<file path="src/rtl/serial_subtractor_ctrl_if.sv">
// Handshake bundle for the bit-serial subtractor: operation request
// (start_*) and result return (result_*), each with valid/ready flow control.
interface serial_subtractor_ctrl_if #(
    parameter int WIDTH = 8
);
    // Valid/ready rule for both channels: a transfer happens on a rising
    // clk edge where valid and ready are both 1. The producer holds its
    // payload stable while valid is high and ready is low. The consumer's
    // ready never depends combinationally on valid.
    logic             start_valid;
    logic             start_ready;
    logic [WIDTH-1:0] minuend;
    logic [WIDTH-1:0] subtrahend;
    logic             borrow_in;
    logic             result_valid;
    logic             result_ready;
    logic [WIDTH-1:0] diff;
    logic             borrow_out;
    logic             zero;

    // Requester / result consumer side
    modport master (
        output start_valid, minuend, subtrahend, borrow_in, result_ready,
        input  start_ready, result_valid, diff, borrow_out, zero
    );

    // Subtraction controller side
    modport slave (
        input  start_valid, minuend, subtrahend, borrow_in, result_ready,
        output start_ready, result_valid, diff, borrow_out, zero
    );
endinterface

</file>
<file path="src/rtl/serial_subtractor_ctrl.sv">
// Bit-serial WIDTH-bit subtractor: one full_subtractor cell is stepped
// LSB-first over the operands, one bit per clock, with a registered borrow.

// Single-bit subtract cell: d = a - b - bin, bout = borrow to the next bit.
module full_subtractor (
    input  logic a,
    input  logic b,
    input  logic bin,
    output logic d,
    output logic bout
);
    assign d    = a ^ b ^ bin;
    assign bout = (~a & b) | (~(a ^ b) & bin);
endmodule

module serial_subtractor_ctrl #(
    parameter int WIDTH = 8
) (
    input  logic                     clk,
    input  logic                     rst_n,
    serial_subtractor_ctrl_if.slave  bus,
    output logic [1:0]               dbg_state
);
    localparam int CW = (WIDTH > 1) ? $clog2(WIDTH) : 1;
    localparam logic [CW-1:0] LAST_BIT = CW'(WIDTH - 1);

    typedef enum logic [1:0] {
        S_IDLE = 2'd0,
        S_RUN  = 2'd1,
        S_DONE = 2'd2
    } state_t;

    state_t           state;
    logic [WIDTH-1:0] a_sr;
    logic [WIDTH-1:0] b_sr;
    // Only the upper WIDTH-1 result bits need storage: the final bit is
    // produced on the completion edge and goes straight into diff.
    logic [WIDTH-1:1] r_sr;
    logic             borrow;
    logic [CW-1:0]    cnt;

    logic             start_ready_q;
    logic             result_valid_q;
    logic [WIDTH-1:0] diff_q;
    logic             borrow_out_q;
    logic             zero_q;

    logic             fs_d;
    logic             fs_bout;
    logic [WIDTH-1:0] r_next;

    full_subtractor u_fs (
        .a    (a_sr[0]),
        .b    (b_sr[0]),
        .bin  (borrow),
        .d    (fs_d),
        .bout (fs_bout)
    );

    // Result word as it stands after the current bit is shifted in at the MSB
    assign r_next = {fs_d, r_sr};

    // Control FSM plus datapath registers; all outputs are registered
    always_ff @(posedge clk or negedge rst_n) begin
        if (!rst_n) begin
            state          <= S_IDLE;
            a_sr           <= '0;
            b_sr           <= '0;
            r_sr           <= '0;
            borrow         <= 1'b0;
            cnt            <= '0;
            start_ready_q  <= 1'b1;
            result_valid_q <= 1'b0;
            diff_q         <= '0;
            borrow_out_q   <= 1'b0;
            zero_q         <= 1'b0;
        end else begin
            case (state)
                S_IDLE: begin
                    if (bus.start_valid) begin
                        a_sr          <= bus.minuend;
                        b_sr          <= bus.subtrahend;
                        borrow        <= bus.borrow_in;
                        cnt           <= '0;
                        start_ready_q <= 1'b0;
                        state         <= S_RUN;
                    end
                end
                S_RUN: begin
                    r_sr   <= r_next[WIDTH-1:1];
                    borrow <= fs_bout;
                    a_sr   <= a_sr >> 1;
                    b_sr   <= b_sr >> 1;
                    cnt    <= cnt + CW'(1);
                    if (cnt == LAST_BIT) begin
                        diff_q         <= r_next;
                        borrow_out_q   <= fs_bout;
                        zero_q         <= (r_next == '0);
                        result_valid_q <= 1'b1;
                        state          <= S_DONE;
                    end
                end
                S_DONE: begin
                    if (bus.result_ready) begin
                        result_valid_q <= 1'b0;
                        start_ready_q  <= 1'b1;
                        state          <= S_IDLE;
                    end
                end
                default: begin
                    result_valid_q <= 1'b0;
                    start_ready_q  <= 1'b1;
                    state          <= S_IDLE;
                end
            endcase
        end
    end

    assign bus.start_ready  = start_ready_q;
    assign bus.result_valid = result_valid_q;
    assign bus.diff         = diff_q;
    assign bus.borrow_out   = borrow_out_q;
    assign bus.zero         = zero_q;
    assign dbg_state        = state;
endmodule

</file>
<file path="src/flat_wrapper.sv">
// flat-port wrapper written by rule: the top's interface ports become plain ports
module serial_subtractor_ctrl_flat 
#(
    parameter int WIDTH = 8
)
  (clk, rst_n, dbg_state, bus_start_valid, bus_minuend, bus_subtrahend, bus_borrow_in, bus_result_ready, bus_start_ready, bus_result_valid, bus_diff, bus_borrow_out, bus_zero);
  serial_subtractor_ctrl_if #(.WIDTH(WIDTH)) bus_i ();
  input  logic clk;
  input  logic rst_n;
  output logic [1:0] dbg_state;
  input wire logic [$bits(bus_i.start_valid)-1:0] bus_start_valid;
  input wire logic [$bits(bus_i.minuend)-1:0] bus_minuend;
  input wire logic [$bits(bus_i.subtrahend)-1:0] bus_subtrahend;
  input wire logic [$bits(bus_i.borrow_in)-1:0] bus_borrow_in;
  input wire logic [$bits(bus_i.result_ready)-1:0] bus_result_ready;
  output wire logic [$bits(bus_i.start_ready)-1:0] bus_start_ready;
  output wire logic [$bits(bus_i.result_valid)-1:0] bus_result_valid;
  output wire logic [$bits(bus_i.diff)-1:0] bus_diff;
  output wire logic [$bits(bus_i.borrow_out)-1:0] bus_borrow_out;
  output wire logic [$bits(bus_i.zero)-1:0] bus_zero;
  assign bus_i.start_valid = bus_start_valid;
  assign bus_i.minuend = bus_minuend;
  assign bus_i.subtrahend = bus_subtrahend;
  assign bus_i.borrow_in = bus_borrow_in;
  assign bus_i.result_ready = bus_result_ready;
  assign bus_start_ready = bus_i.start_ready;
  assign bus_result_valid = bus_i.result_valid;
  assign bus_diff = bus_i.diff;
  assign bus_borrow_out = bus_i.borrow_out;
  assign bus_zero = bus_i.zero;
  serial_subtractor_ctrl #(.WIDTH(WIDTH)) u_core (.clk(clk), .rst_n(rst_n), .bus(bus_i), .dbg_state(dbg_state));
endmodule
</file>
<file path="config.mk">
export PLATFORM = ihp-sg13g2
export DESIGN_NAME = serial_subtractor_ctrl_flat
export DESIGN_NICKNAME = d
export VERILOG_FILES = /design/src/rtl/serial_subtractor_ctrl_if.sv /design/src/rtl/serial_subtractor_ctrl.sv /design/src/flat_wrapper.sv
export SDC_FILE = /design/constraint.sdc
export NUM_CORES = 1
export LEC_CHECK = 0
export ABC_AREA = 0
export BUFFER_PORTS_ARGS = -buffer_cell sg13g2_buf_4
export CAP_MARGIN = 20
export CORE_ASPECT_RATIO = 1.1
export CORE_MARGIN = 20
export CORE_UTILIZATION = 55
export CTS_BUF_LIST = sg13g2_buf_8
export CTS_CLUSTER_DIAMETER = 80
export DETAILED_ROUTE_END_ITERATION = 16
export GPL_ROUTABILITY_DRIVEN = 0
export PLACE_DENSITY = 0.8
export SYNTH_ARGS = -nofsm -noshare
export SYNTH_HDL_FRONTEND = slang
export SYNTH_SLANG_ARGS = --single-unit
export TNS_END_PERCENT = 20
</file>
<file path="constraint.sdc">
create_clock -name clk -period 2.45 [get_ports clk]
set_clock_uncertainty 0.1 [all_clocks]
set_input_delay 0.245 -clock clk [delete_from_list [all_inputs] [get_ports clk]]
set_output_delay 0.245 -clock clk [all_outputs]
set_load 0.1 [all_outputs]
</file>
==> results.tsv, run 1 <==
stage	metric	value	unit
setup_path	CP Launch Type	flop	
sta	endpoints failing setup	0	
yosys	area fraction of the dominant cell type after synthesis	57.3	%
yosys	top cells by count, synth	mux2_1, dfrbpq_1, o21ai_1, inv_1, buf_8	
detailed_routing	post-route ant nets	0	
sta	Period minus WS final	1.43	ns
floorplan	Initial Utilization	58.2	%
finish	filler cell count in the final layout	264	
detailed_routing	Wirelength per Cell	26.7	um
floorplan	I/O Pins	35	
pwr	worst vdd ir	3.94	mV
yosys	most frequent cell after synthesis	mux2_1	
detailed_routing	WL Metal4	18	um
global_routing	busiest grt layer	Metal2	
place	DP Cell Count	184	
detailed_routing	DRC violations left	0	
hold_path	Hold/Removal Path Class	input port to async pin	
cts	clock-pin slew of the registers on the worst-case setup and hold paths	0.03	ns
floorplan	n_taps	0	
cts	Worst-Skew Late Latency	0.17	ns
global_routing	GR Util Metal3	7.83	%
finish	Syn-to-layout area delta	18.9	%
finish	fraction of layout cells with a size suffix above 1	24.5	%
run	Max-cap violations	0	
setup_path	WP data required	2.40	ns
global_routing	total track usage	5.48	%
global_routing	Metal2 Usage GRT	15.0	%
yosys	Synth area leaders	dfrbpq_1, mux2_1, buf_8	
sta	Max Slew Vio Count	0	
floorplan	Die Y	124	um
setup_path	worst-path maximum fanout	8	
floorplan	die area	14400	um2
pwr	Power Density	742	nW/um2
detailed_routing	Detail Route Metal3 WL	2190	um
cts	Post-CTS Setup Bufs	0	
yosys	Cells after Synth	145	
global_routing	initial antenna violation count	0	
sta	Post-Route Setup TNS	0	ns
floorplan	num rows	21	
sta	final period utilization	58.2	%
sta	max_slew headroom	90.9	%
detailed_routing	router iterations before antenna repair	3	
yosys	Synth warnings	1	
global_routing	largest net degree at the start of global routing	9	
global_routing	first-pass GRT wire length	8550	um
cts	# resized after CTS	0	
detailed_routing	DRT Wirelength	5340	um
finish	Non-Filler Instances	200	
place	Final HPWL DP	4100	um
floorplan	Core ar.	6020	um2
yosys	FF+latch count, synth	41	
yosys	Avg Cell Area, Syn	24.2	um2
finish	total area of multi-input combinational cells	1290	um2
setup_path	kind of critical path	flop to flop	
detailed_routing	Iter 0 DRT Violations	51	
cts	Clock H-tree levels	3	
sta	max-fanout violation count	0	
cts	Hold-fix buffers, CTS	0	
sta	RSZ-0062 raised after global routing	no	
global_routing	Metal4 usage	0	%
setup_path	crit path capture type	flop	
detailed_routing	vias	1172	
finish	Final #Nets	216	
status	status	finished, final reports clean	
sta	Slew @ Worst Pin	0.227	ns
detailed_routing	vias per std cell	5.86	
global_routing	total congestion overflow	0	
cts	Sink Count	41	
detailed_routing	Metal2 wire length	3130	um
floorplan	Chip Width	116	um
finish	ant diodes	0	
yosys	syn nets	166	
global_routing	vias in the first global route	1310	
place	input/output buffers	34	
yosys	largest area contributor in the netlist	dfrbpq_1	
yosys	sequential area share after synthesis	57.3	%
cts	Clock Path Buffers	2	
yosys	Yosys cell types	27	
finish	Reg area	2010	um2
cts	CTS root buffer	buf_8	
sta	final hold vios	0	
yosys	Post-Syn Area	3500	um2
cts	CTS buffer count	9	
setup_path	arrival time of the worst setup path	1.38	ns
cts	CTS tree	done	
yosys	most frequently used flop master after synthesis	dfrbpq_1	
pwr	Pleak	149	nW
sta	Fmax	701	MHz
worst paths after layout:
path / startpoint / end / slack, ns / depth (start not counted)
max in group asynchronous: rst_n / u_core.b_sr[1] / 1.54 / 3
hold reg to reg: u_core.b_sr[7] / u_core.b_sr[7] / 0.21 / 2
min in group clk: bus_subtrahend[7] / u_core.b_sr[7] / 0.18 / 3
setup reg to reg: u_core.dbg_state[1] / u_core.a_sr[2] / 1.02 / 5
setup / recovery: u_core.dbg_state[1] / u_core.a_sr[2] / 1.02 / 5
hold / removal: rst_n / u_core.bus.result_valid / 0.17 / 1
cells by family after synthesis:
| family | Yosys count | share of synthesized area [%] |
|---|---|---|
| flip-flops | 41 | 57.3 |
| AND/OR/NAND/NOR | 25 | 6.99 |
| AO/OA/AOI/OAI | 18 | 5.23 |
| multiplexers | 46 | 23.8 |
| buffers and inverters | 13 | 5.80 |
| XOR/XNOR | 2 | 0.829 |
power by group:
group | internal [mW] | switching (mW) | total, mW
clock network | 0.278 | 0.177 | 0.455
registers | 1.35 | 0.147 | 1.49
logic | 0.526 | 0.613 | 1.14
total | 2.15 | 0.936 | 3.09
through the flow:
stage               util (%)  power (mW)  cell area, um2  setup WS, ns  hold slack [ns]
detailed placement      65.0        2.65            3910          1.03            0.202
floorplan                  -        2.46            3500          1.07            0.179
finish                  69.2        3.09            4160          1.02            0.171
global placement        65.0        2.61            3910          1.09            0.195
CTS                     69.2        3.11            4160          1.01            0.166
global route            69.2        3.22            4160         0.925            0.164
cells in the final DEF (no fill, tap or decap), types with 2 or more instances in the layout:
master	instances
nor2_2	2
a22oi_1	2
nand2_1	3
dfrbpq_1	41
buf_8	9
mux2_1	46
a21o_1	3
nor2b_1	2
inv_1	13
buf_4	34
o21ai_1	11
nand4_1	2
and2_1	3
buf_1	12
nor4_1	2
or2_1	3
xnor2_1	2
worst max-delay path: stages, from the launching register on:
cell and delay [ns]:
dfrbpq_1 0.24, nand2b_2 0.17, buf_1 0.21, buf_1 0.25
mux2_1 0.22, mux2_1 0.12
flip-flops by register name, summed over array words and instances, names as in the netlist:
name and flops:
u_core.bus.start_ready 1, u_core.cnt 3, u_core.bus.diff 8, u_core.r_sr 7
u_core.borrow 1, u_core.bus.borrow_out 1, u_core.bus.result_valid 1, u_core.b_sr 8
u_core.a_sr 8, u_core.bus.zero 1, u_core.dbg_state 2
layer usage:
layer	part of all wire, %	up-vias
Metal5	0	-
Metal4	0.34	0
Metal3	41	6
Metal2	59	515
Metal1	-	651
layout make-up:
cell class	count	share of cell area, %
flip-flops and latches	41	48.2
multi-input cells	91	31.0
repair buffers	46	13.9
clock buffers	9	5.10
clock inverters	7	0.915
inverters	6	0.784
(Power assumes the default switching activity.)
==> run 2: changes to the inputs <==
CORE_UTILIZATION = 51   (was 55)
PLACE_DENSITY = 0.78   (was 0.8)
clock period = 1.15 ns   (was 2.45 ns; I/O delays follow)
==> run 2 against run 1 <==
Net effect: power grew 120%; flip-flop and latch count is the same; global-route usage grew 0.21 points; register-to-register slack lost 0.97 ns; via count grew 8.4%; clock-buffer cell count is the same; design area grew 1.4%; die area grew 5.2%; wire length grew 8.2%; largest power group unchanged; cell count grew 1.5%.
==> results.tsv, run 2 (same netlist as run 1, synthesis figures left out) <==
stage	metric	value	unit
cts	Worst-Skew Late Latency	0.17	ns
global_routing	total congestion overflow	0	
status	status	finished, final reports clean	
setup_path	CP Launch Type	flop	
global_routing	first-pass GRT wire length	9140	um
finish	most frequent cells in the layout	mux2_1, dfrbpq_1, buf_4	
setup_path	crit path capture type	flop	
detailed_routing	DRC violations left	0	
finish	fin area	4220	um2
sta	worst hold slack	0.0430	ns
setup_path	CP bufs+invs	1	
floorplan	Die Y	127	um
setup_path	CP delay by family, top	simple AND/OR/NAND/NOR gates	
setup_path	kind of critical path	flop to flop	
cts	Post-CTS Setup Bufs	0	
detailed_routing	vias	1271	
finish	commonest non-fill, non-tap cell in the layout	mux2_1	
setup_path	WP data required	1.08	ns
finish	Syn-to-layout area delta	20.5	%
place	pre-CTS setup slack	0.130	ns
pwr	Power Density	1580	nW/um2
cts	CTS tree	done	
global_routing	largest net degree at the start of global routing	9	
sta	endpoints failing setup	0	
sta	max_slew headroom	89.9	%
cts	Hold-fix buffers, CTS	0	
sta	Fmax	914	MHz
floorplan	Chip Width	119	um
floorplan	Core ar.	6550	um2
pwr	Tot Pwr	6.66	mW
sta	Max Slew Vio Count	0	
pwr	Pleak	180	nW
cts	CTS buffer count	9	
cts	Clock H-tree levels	3	
cts	CTS root buffer	buf_8	
detailed_routing	router iterations before antenna repair	4	
cts	Sink Count	41	
setup_path	worst-path maximum fanout	6	
global_routing	total track usage	5.68	%
hold_path	Hold/Removal Path Class	input port to async pin	
sta	RSZ-0062 raised after global routing	no	
finish	Final #Nets	219	
setup_path	slowest stage delay, CP	0.21	ns
cts	Clock Path Buffers	2	
run	Max-cap violations	0	
detailed_routing	Iter 0 DRT Violations	39	
cts	# resized after CTS	0	
floorplan	num rows	22	
finish	fraction of layout cells with a size suffix above 1	29.6	%
floorplan	n_taps	0	
detailed_routing	post-route ant nets	0	
place	Final HPWL DP	4450	um
cts	clock-pin slew of the registers on the worst-case setup and hold paths	0.03	ns
sta	final period utilization	95.1	%
floorplan	die area	15100	um2
sta	final setup margin	0.0559	ns
setup_path	Critical Path, Cell by Cell	nor2b_2 > buf_2 > nand4_1 > o21ai_1	
global_routing	initial antenna violation count	0	
global_routing	vias in the first global route	1372	
sta	max-fanout violation count	0	
place	Post-DP Area	3970	um2
sta	final hold vios	0	
setup_path	arrival time of the worst setup path	1.03	ns
sta	Slew @ Worst Pin	0.253	ns
detailed_routing	vias per std cell	6.26	
detailed_routing	DRT Wirelength	5770	um
setup_path	CP max-delay cell	dfrbpq_2	
place	input/output buffers	34	
finish	filler cell count in the final layout	311	
finish	ant diodes	0	
detailed_routing	Wirelength per Cell	28.4	um
pwr	worst vdd ir	7.99	mV
sta	Period minus WS final	1.09	ns
floorplan	Initial Utilization	53.5	%
floorplan	I/O Pins	35	
run 2: final timing paths:
path	to	slack [ns]	depth (start not counted)	start
worst max-delay path	u_core.bus.zero	0.06	4	u_core.dbg_state[0]
worst min-delay path	u_core.bus.start_ready	0.04	1	rst_n
worst max register to register	u_core.bus.zero	0.06	4	u_core.dbg_state[0]
worst min register to register	u_core.bus.borrow_out	0.21	2	u_core.bus.borrow_out
max in group asynchronous	u_core.bus.diff[6]	0.54	3	rst_n
min in group clk	u_core.b_sr[7]	0.07	3	bus_subtrahend[7]
run 2: report_power, final:
part,internal [mW],switching (mW),total [mW]
combinational,1.18,1.32,2.49
sequential,2.88,0.329,3.20
clock,0.593,0.369,0.962
total,4.64,2.02,6.66
run 2: per-stage QoR:
stage	TNS, ns	cells	utilization, %
floorplan	-0.227	145	-
global placement	0	187	60.6
detailed placement	0	187	60.6
CTS	0	203	64.5
global route	0	203	64.5
finish	0	203	64.5
run 2: layout make-up:
| type | count | area [um2] | share of cell area [%] |
|---|---|---|---|
| Clock buffer | 9 | 212 | 5.03 |
| Inverter | 6 | 32.7 | 0.774 |
| Sequential cell | 41 | 2010 | 47.7 |
| Timing Repair Buffer | 49 | 633 | 15.0 |
| Clock inverter | 7 | 38.1 | 0.903 |
| Multi-Input combinational cell | 91 | 1290 | 30.6 |
run 2: layer usage:
| metal | up-vias | wire length [um] | track usage [%] |
|---|---|---|---|
| Metal1 | 659 | - | - |
| Metal2 | 584 | 3260 | 15.6 |
| Metal3 | 28 | 2380 | 8.00 |
| Metal4 | 0 | 124 | 0.226 |
| Metal5 | - | 0 | 0 |
==> run 3: changes to the inputs <==
clock period = 0.9 ns   (was 1.15 ns; I/O delays follow)
==> run 3 against run 2 <==
Net effect: power is 33% higher; combinational power is 44% higher; largest cell class unchanged; critical endpoint is now u_core.bus.diff[7]; critical path type unchanged; maximum frequency is 18% higher; die area stayed put; largest power group unchanged; sequential share of layout area is 2.4 points lower; the flow now finishes with violations (setup timing); utilization is 3.4 points higher; critical path depth stayed put; wire length is 2.9% higher; design area is 5.2% higher; worst hold slack worse by 0.016 ns; highest routed layer unchanged; via count is 2.4% higher.
==> results.tsv, run 3 (same netlist as run 1, synthesis figures left out) <==
stage	metric	value	unit
sta	Period minus WS final	0.930	ns
floorplan	Core ar.	6550	um2
setup_path	FF-to-FF setup slack	-0.03	ns
global_routing	first-pass GRT wire length	9540	um
cts	clock-pin slew of the registers on the worst-case setup and hold paths	0.03	ns
sta	max_slew headroom	91.0	%
sta	final setup margin	-0.0298	ns
cts	CTS tree	done	
finish	fraction of layout cells with a size suffix above 1	31.9	%
sta	RSZ-0062 raised after global routing	yes	
setup_path	Critical Path, Cell by Cell	nand2b_2 > buf_4 > nor2_2 > mux2_1	
place	Post-DP Area	4120	um2
finish	ant diodes	0	
hold_path	Hold/Removal Path Class	input port to async pin	
global_routing	initial antenna violation count	0	
setup_path	worst-path maximum fanout	5	
cts	Clock Path Buffers	2	
detailed_routing	DRC violations left	0	
floorplan	Chip Width	119	um
setup_path	FF-to-FF Start	u_core.dbg_state[1]	
setup_path	kind of critical path	flop to flop	
sta	final period utilization	103	%
setup_path	worst r2r path cells	4	
detailed_routing	Wirelength per Cell	27.5	um
sta	endpoints failing setup	20	
cts	Worst-Skew Late Latency	0.17	ns
run	Max-cap violations	0	
status	status	finished with violations	
setup_path	CP bufs+invs	1	
cts	Clock H-tree levels	3	
cts	CTS buffer count	9	
pwr	Pleak	171	nW
place	pre-CTS setup slack	-0.0382	ns
sta	Post-Route Setup TNS	-0.313	ns
finish	Non-Filler Instances	216	
detailed_routing	DRT Wirelength	5940	um
floorplan	num rows	22	
detailed_routing	router iterations before antenna repair	4	
cts	Sink Count	41	
setup_path	worst r2r dst	u_core.bus.diff[7]	
setup_path	CP Launch Type	flop	
status	failing checks	setup timing	
finish	fin area	4440	um2
setup_path	arrival time of the worst setup path	0.88	ns
place	input/output buffers	34	
floorplan	die area	15100	um2
detailed_routing	vias	1301	
cts	Hold-fix buffers, CTS	0	
setup_path	WP data required	0.85	ns
place	DP Cell Count	199	
cts	CTS root buffer	buf_8	
global_routing	vias in the first global route	1465	
finish	Syn-to-layout area delta	26.7	%
sta	Fmax	1080	MHz
floorplan	Initial Utilization	53.5	%
setup_path	slowest stage delay, CP	0.19	ns
pwr	worst vdd ir	36.0	mV
setup_path	crit path capture type	flop	
pwr	Power Density	2000	nW/um2
global_routing	total track usage	5.88	%
global_routing	largest net degree at the start of global routing	9	
detailed_routing	vias per std cell	6.02	
detailed_routing	Iter 0 DRT Violations	68	
sta	final hold vios	0	
sta	max-fanout violation count	0	
detailed_routing	post-route ant nets	0	
setup_path	Worst setup startpoint	u_core.dbg_state[1]	
sta	Max Slew Vio Count	0	
setup_path	CP max-delay cell	dfrbpq_2	
sta	Slew @ Worst Pin	0.225	ns
finish	commonest non-fill, non-tap cell in the layout	mux2_1	
finish	most frequent cells in the layout	mux2_1, dfrbpq_1, buf_4	
global_routing	total congestion overflow	0	
finish	Final #Nets	232	
floorplan	Die Y	127	um
setup_path	CP delay by family, top	simple AND/OR/NAND/NOR gates	
floorplan	n_taps	0	
place	Final HPWL DP	4630	um
floorplan	I/O Pins	35	
[run 3: cell count changes in the layout (fill, tap and decap cells not counted), sizes merged]
cell,previous run,this run
buf,58,71
[run 3: worst max path at each step]
stage / depth (start not counted) / to / slack (ns)
after CTS: 4 / u_core.b_sr[5] / -0.05
final: 4 / u_core.bus.diff[7] / -0.03
after detailed placement: 4 / u_core.b_sr[5] / -0.04
after global placement: 4 / u_core.bus.diff[7] / -0.009
after global routing: 4 / u_core.b_sr[5] / -0.08
after floorplan: 5 / u_core.bus.diff[0] / -0.28
[run 3: final cells by class]
type	count	area (um2)
clock inverter	7	38.1
sequential	41	2010
inverter	6	32.7
fill	293	2110
multi-input combinational	91	1300
clock buffer	9	212
timing repair buffer	62	847
[run 3: through the flow]
step | total power [mW] | util [%] | hold slack [ns]
finish | 8.86 | 67.8 | 0.0271
global route | 9.22 | 67.8 | 0.0184
CTS | 8.89 | 67.5 | 0.0208
detailed placement | 7.53 | 62.9 | 0.192
global placement | 7.39 | 62.9 | 0.194
floorplan | 6.73 | - | 0.0870
[run 3: report_power, final]
part / internal (mW) / switching [mW]
Sequential: 3.67 / 0.364
Clock: 0.758 / 0.490
Combinational: 1.77 / 1.81
[run 3: repair_timing]
action | CTS | global route
endpoints found under the setup margin | 23 | 35
pin swaps | 1 | 1
setup buffers | 1 | 0
resized for setup | 6 | 4
cloned | 0 | 0
[run 3: routing by layer]
layer / global-route usage [%] / routed length [um] / vias up
Metal3: 8.38 / 2490 / 18
Metal2: 15.9 / 3310 / 596
Metal5: 0 / 0 / -
Metal1: - / - / 687
Metal4: 0.322 / 145 / 0
